**src/rtl/ex_bus_bridge.sv**
```systemverilog
// Execute-stage to system-bus bridge: registers a single-cycle core request into a
// valid/ready bus transfer, stalls the core while it is outstanding, aborts on timeout.
module ex_bus_bridge #(
  parameter int ADDR_W  = 32,
  parameter int DATA_W  = 32,
  parameter int TIMEOUT = 255
) (
  input  logic              clk,
  input  logic              rst,
  input  logic [ADDR_W-1:0] ex_addr_i,
  input  logic [DATA_W-1:0] ex_data_i,
  input  logic              ex_req_i,
  input  logic              ex_we_i,
  output logic [DATA_W-1:0] ex_data_o,
  output logic              hold_flag_o,
  output logic [ADDR_W-1:0] m_addr_o,
  output logic [DATA_W-1:0] m_data_o,
  output logic              m_we_o,
  output logic              m_valid_o,
  input  logic              m_ready_i,
  input  logic [DATA_W-1:0] m_data_i,
  input  logic              err_clr_i,
  output logic              err_o,
  output logic [ADDR_W-1:0] err_addr_o
);

  localparam logic [1:0]  ST_IDLE = 2'd0;
  localparam logic [1:0]  ST_REQ  = 2'd1;
  localparam logic [1:0]  ST_DONE = 2'd2;
  localparam logic [15:0] WAIT_TC = 16'(TIMEOUT - 1);

  // Bus handshake: m_valid_o is high for every REQ cycle; a transfer completes in the
  // cycle where m_valid_o and m_ready_i are both high, read data sampled in that cycle.

  logic [1:0]        state_q, state_d;
  logic [15:0]       wait_cnt_q, wait_cnt_d;
  logic [ADDR_W-1:0] m_addr_q, m_addr_d;
  logic [DATA_W-1:0] m_data_q, m_data_d;
  logic              m_we_q, m_we_d;
  logic [DATA_W-1:0] ex_data_q, ex_data_d;
  logic              err_q, err_d;
  logic [ADDR_W-1:0] err_addr_q, err_addr_d;
  logic              timeout;

  // Ready on the terminal count completes normally, so it masks the timeout.
  assign timeout = (state_q == ST_REQ) && !m_ready_i && (wait_cnt_q == WAIT_TC);

  always_comb begin
    state_d    = state_q;
    wait_cnt_d = wait_cnt_q;
    m_addr_d   = m_addr_q;
    m_data_d   = m_data_q;
    m_we_d     = m_we_q;
    ex_data_d  = ex_data_q;
    err_d      = err_q;
    err_addr_d = err_addr_q;

    if (err_clr_i) err_d = 1'b0;

    case (state_q)
      ST_IDLE: begin
        if (ex_req_i) begin
          m_addr_d   = ex_addr_i;
          m_data_d   = ex_data_i;
          m_we_d     = ex_we_i;
          wait_cnt_d = '0;
          state_d    = ST_REQ;
        end
      end
      ST_REQ: begin
        if (m_ready_i) begin
          if (!m_we_q) ex_data_d = m_data_i;
          state_d = ST_DONE;
        end else if (timeout) begin
          err_d      = 1'b1;
          err_addr_d = m_addr_q;
          if (!m_we_q) ex_data_d = '0;
          state_d    = ST_DONE;
        end else begin
          wait_cnt_d = wait_cnt_q + 16'd1;
        end
      end
      // The request still visible here belongs to the access just completed.
      ST_DONE: state_d = ST_IDLE;
      default: state_d = ST_IDLE;
    endcase
  end

  always_ff @(posedge clk) begin
    if (rst) begin
      state_q    <= ST_IDLE;
      wait_cnt_q <= '0;
      m_addr_q   <= '0;
      m_data_q   <= '0;
      m_we_q     <= 1'b0;
      ex_data_q  <= '0;
      err_q      <= 1'b0;
      err_addr_q <= '0;
    end else begin
      state_q    <= state_d;
      wait_cnt_q <= wait_cnt_d;
      m_addr_q   <= m_addr_d;
      m_data_q   <= m_data_d;
      m_we_q     <= m_we_d;
      ex_data_q  <= ex_data_d;
      err_q      <= err_d;
      err_addr_q <= err_addr_d;
    end
  end

  assign hold_flag_o = ((state_q == ST_IDLE) && ex_req_i) || (state_q == ST_REQ);
  assign m_valid_o   = (state_q == ST_REQ);
  assign m_addr_o    = m_addr_q;
  assign m_data_o    = m_data_q;
  assign m_we_o      = m_we_q;
  assign ex_data_o   = ex_data_q;
  assign err_o       = err_q;
  assign err_addr_o  = err_addr_q;

endmodule

```
**config.mk**
```make
export PLATFORM = asap7
export DESIGN_NAME = ex_bus_bridge
export DESIGN_NICKNAME = d
export VERILOG_FILES = /design/src/rtl/ex_bus_bridge.sv
export SDC_FILE = /design/constraint.sdc
export NUM_CORES = 1
export LEC_CHECK = 0
export BUFFER_PORTS_ARGS = -buffer_cell BUFx4_ASAP7_75t_R
export CAP_MARGIN = 10
export CORE_ASPECT_RATIO = 1.75
export CORE_MARGIN = 1
export CORE_UTILIZATION = 45
export CORNER = BC
export DETAILED_ROUTE_END_ITERATION = 10
export GPL_ROUTABILITY_DRIVEN = 0
export PLACE_DENSITY_LB_ADDON = 0.08
export RECOVER_POWER = 100
export SKIP_LAST_GASP = 1
export SYNTH_ARGS = -nofsm -noshare
export SYNTH_HDL_FRONTEND = slang
export SYNTH_SLANG_ARGS = --single-unit
```
**constraint.sdc**
```tcl
# times in ps, capacitances in fF
create_clock -name clk -period 220 [get_ports clk]
set_clock_uncertainty 15 [all_clocks]
set_input_delay 11 -clock clk [delete_from_list [all_inputs] [get_ports clk]]
set_output_delay 11 -clock clk [all_outputs]
set_load 2 [all_outputs]
```
**asap7_excerpts/config.mk**
```make
# From asap7/config.mk (excerpt)
# The design's config.mk overrides what is set with ?=.
export DONT_USE_CELLS          = *x1p*_ASAP7* *xp*_ASAP7*
export DONT_USE_CELLS          += SDF* ICG*
export MIN_ROUTING_LAYER       ?= M2
export MIN_CLK_ROUTING_LAYER   ?= M4
export MAX_ROUTING_LAYER       ?= M7
```
**asap7_excerpts/tech.lef**
```lef
# From asap7/lef/asap7_tech_1x_201209.lef (excerpt)
LAYER M2
  TYPE ROUTING ;
  DIRECTION HORIZONTAL ;
  WIDTH 0.018 ;
  PITCH 0.045 0.036 ;
END M2
LAYER M3
  TYPE ROUTING ;
  DIRECTION VERTICAL ;
  PITCH 0.036 ;
  WIDTH 0.018 ;
END M3
LAYER M4
  TYPE ROUTING ;
  DIRECTION HORIZONTAL ;
  PITCH 0.048 ;
  WIDTH 0.024 ;
END M4
LAYER M5
  TYPE ROUTING ;
  DIRECTION VERTICAL ;
  PITCH 0.048 ;
  WIDTH 0.024 ;
END M5
LAYER M6
  TYPE ROUTING ;
  DIRECTION HORIZONTAL ;
  PITCH 0.064 ;
  WIDTH 0.032 ;
END M6
LAYER M7
  TYPE ROUTING ;
  DIRECTION VERTICAL ;
  PITCH 0.064 ;
  WIDTH 0.032 ;
  TYPE ROUTING ;
  DIRECTION VERTICAL ;
END M7
# From asap7/lef/asap7sc7p5t_28_R_1x_220121a.lef (excerpt)
SITE asap7sc7p5t
  CLASS CORE ;
  SIZE 0.054 BY 0.270 ;
END asap7sc7p5t
```
**asap7_excerpts/setRC.tcl**
```tcl
# From asap7/setRC.tcl (excerpt)
# kohm/um and fF/um, for estimates until the routed wires are extracted.
set_layer_rc -layer M2 -resistance 4.62311E-02 -capacitance 1.84542E-01
set_layer_rc -layer M3 -resistance 3.63251E-02 -capacitance 1.53955E-01
set_layer_rc -layer M4 -resistance 2.03083E-02 -capacitance 1.89434E-01
set_layer_rc -layer M5 -resistance 1.93005E-02 -capacitance 1.71593E-01
set_layer_rc -layer M6 -resistance 1.18619E-02 -capacitance 1.76146E-01
set_layer_rc -layer M7 -resistance 1.25311E-02 -capacitance 1.47030E-01
set_wire_rc -signal -resistance 3.23151E-02 -capacitance 1.73323E-01
set_wire_rc -clock -resistance 5.13971E-02 -capacitance 1.44549E-01
```
**asap7_excerpts/cells.lib**
```liberty
/* An excerpt, not the whole library; the values are those that the flow read. It holds, for a
   selection of cell families, the type with the most total area after synthesis of the first run.
   It also covers part of the worst setup path after layout of the first run. Delay tables are given
   for some arcs of that path. Of an arc's conditions, only those that set its delay on the path are
   kept. Units and nominal conditions, the same in each file, are given once. Everything else is
   left out. */
/* asap7/lib/NLDM/asap7sc7p5t_AO_RVT_FF_nldm_211120.lib.gz */
library (asap7sc7p5t_AO_RVT_FF_nldm_211120) {
  delay_model : table_lookup;
  capacitive_load_unit (1,ff);
  leakage_power_unit : "1pW";
  time_unit : "1ps";
  voltage_unit : "1V";
  nom_temperature : 0;
  nom_voltage : 0.77;
  operating_conditions (PVT_0P77V_0C) {
    process : 1;
    temperature : 0;
    voltage : 0.77;
  }
  lu_table_template (delay_template_7x7_x1) {
    variable_1 : input_net_transition;
    variable_2 : total_output_net_capacitance;
  }
  cell (AO22x1_ASAP7_75t_R) {
    area : 0.13122;
    pin (Y) {
      direction : output;
      function : "(A1 * A2) + (B1 * B2)";
      timing () {
        related_pin : "A2";
        timing_sense : positive_unate;
        timing_type : combinational;
        when : "(A1 * !B1 * B2)";
        cell_fall (delay_template_7x7_x1) {
          index_1 ("5, 10, 20, 40, 80, 160, 320");
          index_2 ("0.72, 1.44, 2.88, 5.76, 11.52, 23.04, 46.08");
          values ( \
            "17.6512, 19.9979, 23.9827, 31.091, 44.5979, 71.2722, 124.509", \
            "18.7725, 21.125, 25.1404, 32.2412, 45.754, 72.4152, 125.654", \
            "20.9848, 23.3318, 27.3328, 34.4165, 47.9247, 74.6034, 127.841", \
            "24.4857, 26.9134, 30.9738, 38.2052, 51.7464, 78.431, 131.668", \
            "29.7038, 32.2627, 36.4479, 43.7889, 57.4279, 84.1826, 137.415", \
            "37.4177, 40.1769, 44.6182, 52.0974, 65.7943, 92.5929, 146.011", \
            "48.7248, 51.8649, 56.7435, 64.6415, 78.5502, 105.416, 158.847" \
          );
        }
      }
    }
    pin (A1) {
      direction : input;
      capacitance : 0.415121;
    }
    pin (A2) {
      direction : input;
      capacitance : 0.451093;
    }
    pin (B1) {
      direction : input;
      capacitance : 0.439486;
    }
    pin (B2) {
      direction : input;
      capacitance : 0.466129;
    }
  }
}
/* asap7/lib/NLDM/asap7sc7p5t_INVBUF_RVT_FF_nldm_220122.lib.gz */
library (asap7sc7p5t_INVBUF_RVT_FF_nldm_211120) {
  lu_table_template (delay_template_7x7_x1) {
    variable_1 : input_net_transition;
    variable_2 : total_output_net_capacitance;
  }
  cell (BUFx6f_ASAP7_75t_R) {
    area : 0.1458;
    pin (Y) {
      direction : output;
      function : "A";
      timing () {
        related_pin : "A";
        timing_sense : positive_unate;
        timing_type : combinational;
        cell_fall (delay_template_7x7_x1) {
          index_1 ("5, 10, 20, 40, 80, 160, 320");
          index_2 ("2.88, 5.76, 11.52, 23.04, 46.08, 92.16, 184.32");
          values ( \
            "11.6621, 13.293, 16.0337, 20.8956, 30.1405, 48.369, 84.7359", \
            "13.3651, 14.9841, 17.745, 22.5971, 31.841, 50.0699, 86.4332", \
            "16.4406, 18.0847, 20.795, 25.6444, 34.9128, 53.1437, 89.5148", \
            "20.8547, 22.59, 25.426, 30.38, 39.6808, 57.9089, 94.2168", \
            "27.0463, 28.9333, 31.9833, 37.1106, 46.4456, 64.7215, 101.006", \
            "35.7222, 37.8226, 41.1084, 46.4533, 55.8543, 74.0139, 110.301", \
            "48.2373, 50.5824, 54.2681, 60.1279, 69.7688, 87.9994, 124.265" \
          );
        }
      }
    }
    pin (A) {
      direction : input;
      capacitance : 1.33316;
    }
  }
  cell (INVx1_ASAP7_75t_R) {
    area : 0.04374;
    leakage_power () {
      value : 32.6162;
    }
    pin (Y) {
      direction : output;
      function : "!A";
    }
    pin (A) {
      direction : input;
      capacitance : 0.683716;
    }
  }
}
/* asap7/lib/NLDM/asap7sc7p5t_OA_RVT_FF_nldm_211120.lib.gz */
library (asap7sc7p5t_OA_RVT_FF_nldm_211120) {
  cell (OA211x2_ASAP7_75t_R) {
    area : 0.11664;
    leakage_power () {
      value : 109.87;
    }
    pin (Y) {
      direction : output;
      function : "(A1 * B * C) + (A2 * B * C)";
    }
    pin (A1) {
      direction : input;
      capacitance : 0.541166;
    }
    pin (A2) {
      direction : input;
      capacitance : 0.570419;
    }
    pin (B) {
      direction : input;
      capacitance : 0.437017;
    }
    pin (C) {
      direction : input;
      capacitance : 0.447261;
    }
  }
}
/* asap7/lib/NLDM/asap7sc7p5t_SIMPLE_RVT_FF_nldm_211120.lib.gz */
library (asap7sc7p5t_SIMPLE_RVT_FF_nldm_250407) {
  cell (OR2x2_ASAP7_75t_R) {
    area : 0.08748;
    cell_leakage_power : 106.799;
    leakage_power () {
      value : 106.799;
    }
    pin (Y) {
      direction : output;
      function : "(A) + (B)";
    }
    pin (A) {
      direction : input;
      capacitance : 0.574119;
    }
    pin (B) {
      direction : input;
      capacitance : 0.572042;
    }
  }
}
/* asap7/lib/NLDM/asap7sc7p5t_SEQ_RVT_FF_nldm_220123.lib */
library (asap7sc7p5t_SEQ_RVT_FF_nldm_220123) {
  cell (DFFHQNx1_ASAP7_75t_R) {
    area : 0.2916;
    leakage_power () {
      value : 150.698;
    }
    pin (QN) {
      direction : output;
      function : "IQN";
    }
    pin (CLK) {
      direction : input;
      capacitance : 0.52201;
    }
    pin (D) {
      direction : input;
      capacitance : 0.62135;
    }
    ff (IQN,IQNN) {
      clocked_on : "CLK";
      next_state : "!D";
    }
  }
}
```
Cells and area after synthesis of the first run, for the excerpt's cell types
Cells by type
  DFFHQNx1: number 148, area of all instances 43.157 sq um
  OA211x2: number 98, area of all instances 11.431 sq um
  INVx1: number 150, area of all instances 6.561 sq um
  OR2x2: number 71, area of all instances 6.211 sq um
  AO22x1: number 32, area of all instances 4.199 sq um
  BUFx6f: number 1, area of all instances 0.146 sq um
  other types (23): number 176, area of all instances 16.548 sq um
  all cells: number 676, area of all instances 88.253 sq um

Cell delays on the worst setup path of the routed design of the first run
Loads are pin plus wire capacitance. Wire resistance can move a delay away from a plain table lookup.
Start of the path
  kind: register to register
  clock arrival at the launching flip-flop: 62.2 ps
Arc by arc
  DFFHQNx1: timing arc CLK to QN, edge in and out rise to fall, input wire delay 0.0 ps, input slew 11.8 ps, fanout 2, load 1.81 fF, arc delay 39.2 ps
  OR4x1: timing arc C to Y, edge in and out fall to fall, input wire delay 0.1 ps, input slew 19.6 ps, fanout 1, load 1.01 fF, arc delay 28.7 ps
  OR5x1: timing arc A to Y, edge in and out fall to fall, input wire delay 0.2 ps, input slew 11.4 ps, fanout 2, load 1.67 fF, arc delay 30.1 ps
  BUFx2: timing arc A to Y, edge in and out fall to fall, input wire delay 0.1 ps, input slew 16.7 ps, fanout 5, load 4.73 fF, arc delay 21.5 ps
  OA21x2: timing arc A1 to Y, edge in and out fall to fall, input wire delay 0.3 ps, input slew 15.9 ps, fanout 2, load 1.51 fF, arc delay 19.4 ps
  OA21x2: timing arc A2 to Y, edge in and out fall to fall, input wire delay 0.1 ps, input slew 8.3 ps, fanout 2, load 2.02 fF, arc delay 18.7 ps
  BUFx6f: timing arc A to Y, edge in and out fall to fall, input wire delay 0.1 ps, input slew 9.7 ps, fanout 31, load 19.83 fF, arc delay 18.3 ps
  AO22x1: timing arc A2 to Y, edge in and out fall to fall, input wire delay 5.7 ps, input slew 28.6 ps, fanout 1, load 1.17 fF, arc delay 23.9 ps
At the end point
  arrival: 268.9 ps
  required time: 263.6 ps
  slack: -5.4 ps

==> results.ini, run 1 <==
[grt]
grt_pass1_wl_um = 3820
grt_max_degree = 55
grt_pass1_vias = 8001
grtUsageTotal_pct = 11.3
grt_remaining_overflow = 0

[setup_path]
crit_start = wait_cnt_q[6]$_SDFFE_PP0P_
cp_max_fo = 31
reg2reg_from = wait_cnt_q[6]$_SDFFE_PP0P_
cp-end-kind = flip-flop
crit_slowest_cell = DFFHQNx1
critPathMaxStageDelay_ps = 39
crit_arrival_ps = 269
critPathKind = reg2reg
r2r_slack_ps = -5
start_kind = flip-flop
cp_cell_sequence = OR4x1, OR5x1, BUFx2, OA21x2, OA21x2, BUFx6f, AO22x1
cp_common_cell = OA21x2
required_ps = 264

[sta]
tightest_slew_ps = 100
rsz0062_at_grt = yes
finalCritPeriodShare_pct = 102
setup_violations = 35
fin_ws_ps = -5.39
final-max-slew-violation-count = 0
fmax_ghz = 4.44
relSlewSlack_pct = 68.7
period_needed_ps = 225
report.final.hold_viol_count = 0

[clocking]
cts_buffer_depth = 2
worstSkewPairLatency_ps = 64
cts_tree = done
cts_made_buffers = 17
root_buffer = BUFx4
clkTransAtPathRegs_ps = 13
cts_max_level = 4
cts_sinks = 148

[floorplan]
die_area_sq_um = 258
start_util_pct = 45.6
core_sq_um = 193
io_pins = 234
chipHeight_um = 20.5
num_rows = 68
die_w_um = 12.6

[power_and_ir_drop]
sw_frac_of_total_pct = 22.6
clkPwrFrac_pct = 43.2
p_leak_uw = 0.103
p_per_area_mw_per_mm2 = 19200
p_switching_uw = 649
comb_power_share_pct = 18.6
p_int_uw = 2230
ir_drop_mv = 10.5
pwr-share-seq_pct = 38.2

[routing]
antenna_left = 0
drc = 0
dr_total_vias = 8700
wirelength_um = 2820
m3WireLength_um = 1590
m2_length_um = 852
via_per_inst = 6.02
initialDrtViolationCount = 137
routedWlPerCell_um = 1.96
dr_wl_m4_um = 241
first_pass_iters = 4
top_layer_used = M5

[cells_and_area]
fin_area_sq_um = 150
fillerInstances = 788
insertedDiodeCount = 0
stdcell_count = 1444
fin_nets = 1397
area_growth_syn_to_layout_pct = 70.0
drive_gt1_share_pct = 66.2

[synthesis]
ys_warn_count = 1
yosys.cell_types.count = 29
syn-num-nets = 778
netlist.area_leader.share_pct = 48.9
synth_common_cells = INVx1 (150), DFFHQNx1 (148), OA211x2 (98), OR2x2 (71), NAND2x1 (43)
synth_most_common_cell = INVx1
syn_area_sq_um = 88.3
netlist_instances = 676
async_flop_share_pct = 0
synth_flop_cell = DFFHQNx1
synth-seq-area-share_pct = 48.9
syn-mean-instance-area_sq_um = 0.131
ys_seq_elements = 148
synth.area.top_cells = DFFHQNx1 (49%), OA211x2 (13%), INVx1 (7.4%)
yosys.area.top_type = DFFHQNx1

[placed_design]
placed_cells = 1037
postPlaceCellArea_sq_um = 116
hpwl_um = 1680
io_buffers = 233
dp_slack_ps = 1.65

[outcome]
status = finished with violations
violations = setup timing

[min_path]
hold_path_class = in2reg
worstHoldStart = err_clr_i

[job]
maxCapViolations = 0

kinds of logic after synthesis:
group                  Yosys count  synth area share, %
AOI/OAI and AO/OA              165                 22.1
buffers and inverters          196                 11.8
DFF                            148                 48.9
and+or+nand+nor                167                 17.2
placed cells by master (no fill, tap or decap), types with 6 or more instances in the layout:
cell	instances
BUFx2	380
BUFx4	234
INVx1	148
DFFHQNx1	148
OA211x2	98
OR2x2	71
NAND2x1	42
AO22x1	32
BUFx3	28
BUFx10	16
OR3x1	11
AND3x1	10
AO21x1	10
OA21x2	9
OAI21x1	8
NOR2x1	8
BUFx6f	6
stage by stage:
| step | total power (uW) | hold slack, ps | utilization (%) | TNS (ps) |
|---|---|---|---|---|
| floorplan | 1330 | -1.40 | - | -437 |
| global placement | 1500 | 15.9 | 59.9 | 0 |
| detailed placement | 1500 | 16.1 | 59.9 | 0 |
| CTS | 2810 | -27.6 | 71.6 | 0 |
| global route | 2930 | -1.22 | 77.6 | -315 |
| finish | 2880 | 0.180 | 77.6 | -81.4 |
worst paths after layout:
kind | end | cells after the start
setup / recovery | ex_data_o[18]$_SDFFE_PP0P_ | 7
hold / removal | err_o$_SDFF_PP0_ | 7
setup reg to reg | ex_data_o[18]$_SDFFE_PP0P_ | 7
hold reg to reg | ex_data_o[15]$_SDFFE_PP0P_ | 2
final cells by class:
class	instances	area [sq um]	area share, %
Sequential cell	148	43.2	28.8
Multi-Input combinational cell	332	34.8	23.2
Timing Repair Buffer	646	54.7	36.5
Clock buffer	28	6.24	4.16
Inverter	150	6.59	4.39
Clock inverter	4	0.598	0.398
Tap cell	136	3.97	2.64
metal layers:
| metal | vias up | global-route usage, % |
|---|---|---|
| M1 | 3453 | - |
| M2 | 4521 | 20.7 |
| M3 | 574 | 25.4 |
| M4 | 152 | 3.72 |
| M5 | 0 | 4.98 |
| M6 | 0 | 0 |
| M7 | - | 0 |
power groups by stage:
stage,Combinational (uW),Sequential [uW],Clock [uW]
after floorplan,202,1130,0
after global placement,370,1130,0
after detailed placement,373,1130,0
after CTS,462,1100,1250
after global routing,553,1100,1280
final,534,1100,1240
sequential cells by signal, indices dropped and copies added (netlist names):
register    flops
err_addr_o     32
state_q         2
err_o           1
m_addr_o       32
m_data_o       32
m_we_o          1
wait_cnt_q     16
ex_data_o      32
worst max-delay path, delay by kind of cell, from the launching register on:
kind,cells,cell delay (ps)
AO/OA/AOI/OAI,3,62
AND/OR/NAND/NOR,2,59
buffers and inverters,2,40
flip-flops,1,39
repair_timing:
action                                  CTS  global route
setup buffers                             0             2
pin swaps                                 0             2
endpoints found under the setup margin    3            33
gates resized for setup                   2             1
hold endpoints to repair                116            58
hold buffers                            216           157
(Power assumes the default switching activity.)
==> run 2, diff against run 1 <==
PLACE_DENSITY = 0.76   (was default)
PLACE_DENSITY_LB_ADDON = default   (was 0.08)
==> run 2 against run 1 <==
Net effect: the run still ends with setup timing unresolved; global-route usage shrank 0.052 points; clock-buffer cell count decreased by 3; clock power down 12%; hold slack improved by 4.2 ps; core utilization up 0.21 points; sequential power about the same; routed wire length increased by 0.21%; final area grew 0.27%; critical path type unchanged; critical endpoint is now err_addr_o[14]$_SDFFE_PP0P_.
==> results.ini, run 2 (same netlist as run 1, synthesis figures left out) <==
[cells_and_area]
final_cell_mix = BUFx2 (375), BUFx4 (235), INVx1 (149)
final_common_cell = BUFx2
fin_area_sq_um = 150
insertedDiodeCount = 0
area_growth_syn_to_layout_pct = 70.5
fin_nets = 1402
fin_util_pct = 77.8
drive_gt1_share_pct = 66.6

[clocking]
cts_buffer_depth = 2
cts_tree = done
clkTransAtPathRegs_ps = 12
root_buffer = BUFx4
cts_max_level = 4
cts_made_buffers = 17
worstSkewPairLatency_ps = 64
cts_sinks = 148

[routing]
initialDrtViolationCount = 115
dr_total_vias = 8936
antenna_left = 0
drc = 0
first_pass_iters = 4
wirelength_um = 2830
via_per_inst = 6.17
routedWlPerCell_um = 1.95

[grt]
grt_remaining_overflow = 0
grtUsageTotal_pct = 11.3
grt_max_degree = 58
grt_pass1_vias = 7775
grt_pass1_wl_um = 3780

[floorplan]
chipHeight_um = 20.5
die_area_sq_um = 258
start_util_pct = 45.6
die_w_um = 12.6
io_pins = 234
num_rows = 68
core_sq_um = 193

[sta]
tightest_slew_ps = 80.9
fmax_ghz = 4.48
finalCritPeriodShare_pct = 102
report.final.hold_viol_count = 0
period_needed_ps = 223
rsz0062_at_grt = yes
final-max-slew-violation-count = 0
relSlewSlack_pct = 74.7
fin_ws_ps = -3.41
setup_violations = 16

[setup_path]
crit_slowest_cell = DFFHQNx1
r2r_cells = 6
required_ps = 258
critPathMaxStageDelay_ps = 38
critPathKind = reg2reg
r2r_slack_ps = -3
crit_buf_inv = 1
r2r-end = err_addr_o[14]$_SDFFE_PP0P_
reg2reg_from = wait_cnt_q[7]$_SDFFE_PP0P_
cp_max_fo = 30
cp_cell_sequence = OR4x1, OR5x1, OR4x2, BUFx10, NAND2x1, OA211x2
cp-end-kind = flip-flop
crit_arrival_ps = 261
critPathTopFamily = simple AND/OR/NAND/NOR gates
start_kind = flip-flop

[placed_design]
io_buffers = 233
postPlaceCellArea_sq_um = 116
hpwl_um = 1560
dp_slack_ps = -1.68

[outcome]
violations = setup timing
status = finished with violations

[min_path]
worst_hold_path.endpoint = err_o$_SDFF_PP0_
hold_path_class = in2reg
hold_depth = 7
worstHoldStart = err_clr_i

[power_and_ir_drop]
p_leak_uw = 0.104
ir_drop_mv = 12.1
p_per_area_mw_per_mm2 = 18100

[job]
maxCapViolations = 0

run 2: changes by cell type in the layout (fill, tap and decap cells not counted), sizes merged:
cell | previous run | this run
CKINVDC | 1 | 2
BUF | 674 | 676
INV | 153 | 155
run 2: worst max path at each step:
stage | startpoint | endpoint | slack (ps) | cells past startpoint
2_1_floorplan | wait_cnt_q[5]$_SDFFE_PP0P_ | err_addr_o[10]$_SDFFE_PP0P_ | -16 | 8
3_3_place_gp | wait_cnt_q[7]$_SDFFE_PP0P_ | err_addr_o[13]$_SDFFE_PP0P_ | 0.5 | 6
3_5_place_dp | wait_cnt_q[7]$_SDFFE_PP0P_ | err_addr_o[11]$_SDFFE_PP0P_ | -2 | 6
4_1_cts | wait_cnt_q[7]$_SDFFE_PP0P_ | err_addr_o[11]$_SDFFE_PP0P_ | 0.5 | 6
5_1_grt | wait_cnt_q[6]$_SDFFE_PP0P_ | ex_data_o[9]$_SDFFE_PP0P_ | -7 | 7
6_report | wait_cnt_q[7]$_SDFFE_PP0P_ | err_addr_o[14]$_SDFFE_PP0P_ | -3 | 6
run 2: stage by stage:
step                      cells  power (uW)  hold slack [ps]  setup TNS, ps
final                      1449        2730             4.35          -30.5
after global routing       1449        2780             2.86           -182
after CTS                  1287        2650            -27.8              0
after detailed placement   1039        1500             16.1          -10.6
after global placement     1039        1500             15.9              0
after floorplan             676        1330            -1.40           -437
run 2: timing repair:
item / in CTS / in global routing
endpoints found under the setup margin: 1 / 42
setup buffers: 0 / 4
gates resized for setup: 1 / 13
hold buffers: 216 / 154
pin swaps: 0 / 3
cloned: 0 / 4
hold endpoints to repair: 116 / 58
run 2: layer usage:
layer	share of wire [%]	GRT usage [%]	wire, um
M6	0	0	0
M2	29	20.1	823
M4	7.1	3.36	201
M7	0	0	0
M3	56	25.3	1580
M5	8.1	5.84	230
run 2: final cells by class:
type                    instances  area, sq um
flip-flops and latches        148         43.2
repair buffers                651         55.8
multi-input cells             332         34.9
clock buffers                  25         5.04
well taps                     136         3.97
fillers                       758         42.9
inverters                     150         6.58
clock inverters                 7         1.04
run 2: power by group:
group | leakage, uW | total (uW) | internal [uW] | switching [uW]
clock network | 0.00526 | 1090 | 659 | 432
logic | 0.0743 | 538 | 333 | 205
registers | 0.0241 | 1100 | 1080 | 16.5
run 2: worst min-delay path, cell delays in order:
cell,delay [ps]
BUFx2,10
BUFx2,12
BUFx2,12
BUFx4,16
BUFx2,12
OA21x2,14
NOR2x1,6
==> run 3, diff against run 2 <==
GPL_TIMING_DRIVEN = 0   (was default)
==> run 3 against run 2 <==
Net effect: the run still ends with setup timing unresolved; fmax is 5.1% lower; via count is 0.30% higher; combinational power is 2% higher; critical path depth is 1 higher; critical endpoint is now ex_data_o[3]$_SDFFE_PP0P_; die area stayed put.
==> results.ini, run 3 (same netlist as run 1, synthesis figures left out) <==
[outcome]
status = finished with violations
violations = setup timing

[routing]
first_pass_iters = 4
routedWlPerCell_um = 1.96
dr_total_vias = 8963
m3WireLength_um = 1610
antenna_left = 0
wirelength_um = 2870
drc = 0
dr_wl_m4_um = 180
m2_length_um = 859
via_per_inst = 6.12
initialDrtViolationCount = 169

[setup_path]
start_kind = flip-flop
crit_arrival_ps = 280
cp-end-kind = flip-flop
critPathKind = reg2reg
required_ps = 264
cp_max_fo = 8

[grt]
grt_pass1_wl_um = 3910
grt_pass1_vias = 7877
grt_max_degree = 17
grt_remaining_overflow = 0
grtUsageTotal_pct = 11.7

[floorplan]
die_area_sq_um = 258
num_rows = 68
start_util_pct = 45.6
chipHeight_um = 20.5
core_sq_um = 193
io_pins = 234
die_w_um = 12.6

[clocking]
cts_tree = done
cts_sinks = 148
worstSkewPairLatency_ps = 63
cts_buffer_depth = 2
root_buffer = BUFx4
cts_made_buffers = 17
clkTransAtPathRegs_ps = 12
cts_max_level = 4

[power_and_ir_drop]
p_int_uw = 2060
comb_power_share_pct = 20.3
clkPwrFrac_pct = 39.0
p_switching_uw = 641
p_per_area_mw_per_mm2 = 17800
pwr-share-seq_pct = 40.7
sw_frac_of_total_pct = 23.7
ir_drop_mv = 16.3
p_leak_uw = 0.105

[sta]
tightest_slew_ps = 47.9
setup_violations = 68
fmax_ghz = 4.25
period_needed_ps = 235
rsz0062_at_grt = yes
final-max-slew-violation-count = 0
relSlewSlack_pct = 85.0
finalCritPeriodShare_pct = 107
tns_ps = -809
report.final.hold_viol_count = 0
fin_ws_ps = -15.4
holdWs_ps = 3.47

[cells_and_area]
fin_util_pct = 78.4
final_cell_mix = BUFx2 (405), BUFx4 (234), INVx1 (147)
final_common_cell = BUFx2
fin_nets = 1418
area_growth_syn_to_layout_pct = 71.8
insertedDiodeCount = 0
stdcell_count = 1465
drive_gt1_share_pct = 67.7
fin_area_sq_um = 152

[job]
maxCapViolations = 0

[placed_design]
postPlaceCellArea_sq_um = 116
io_buffers = 233
placed_cells = 1045
hpwl_um = 1650

[min_path]
hold_path_class = in2reg

[run 3: critical path, stage by stage, from the launching register on]
cell and delay, ps:
DFFHQNx2 43, OR4x1 27, OR5x1 36, BUFx4f 18
OA21x2 19, OA21x2 31, BUFx6f 20, AO22x1 20
[run 3: layout make-up]
class                   count  area, sq um
repair buffers            622         52.8
flip-flops and latches    148         43.2
fillers                   769         41.7
multi-input cells         332         35.3
inverters                 150         6.60
clock buffers              28         5.06
plain buffers              45         4.36
well taps                 136         3.97
clock inverters             4        0.365
[run 3: path summary, 6_finish.rpt]
path / start / end / slack, ps / cells after the start
max: wait_cnt_q[5]$_SDFFE_PP0P_ / ex_data_o[3]$_SDFFE_PP0P_ / -15 / 7
min: m_ready_i / state_q[1]$_SDFFE_PP0P_ / 3 / 6
max reg2reg: wait_cnt_q[5]$_SDFFE_PP0P_ / ex_data_o[3]$_SDFFE_PP0P_ / -15 / 7
min reg2reg: wait_cnt_q[15]$_SDFFE_PP0P_ / wait_cnt_q[15]$_SDFFE_PP0P_ / 25 / 1
[run 3: stage by stage]
step,worst slack [ps],total power (uW)
final,-15.4,2700
after floorplan,-16.2,1330
after global routing,-20.1,2750
after detailed placement,-31.2,1510
after global placement,-31.5,1500
after CTS,-14.8,2620
[run 3: power groups by stage]
stage               combinational, uW  sequential (uW)  clock, uW
finish                            549             1100       1050
floorplan                         202             1130          0
global placement                  377             1130          0
detailed placement                378             1130          0
CTS                               476             1100       1050
global route                      566             1100       1080
[run 3: routing by layer]
layer  up-vias  GRT usage [%]
M4         214           3.28
M2        4695           20.6
M1        3495              -
M6           6              0
M5           6           6.54
M7           -              0
M3         547           26.4
[run 3: repair_timing]
| action | CTS | global route |
|---|---|---|
| hold buffers | 221 | 147 |
| resized for setup | 19 | 29 |
| gates cloned | 3 | 3 |
| setup buffers | 12 | 3 |
| endpoints found under the hold margin | 116 | 50 |
| setup endpoints to repair | 70 | 74 |
| pin swaps | 4 | 9 |
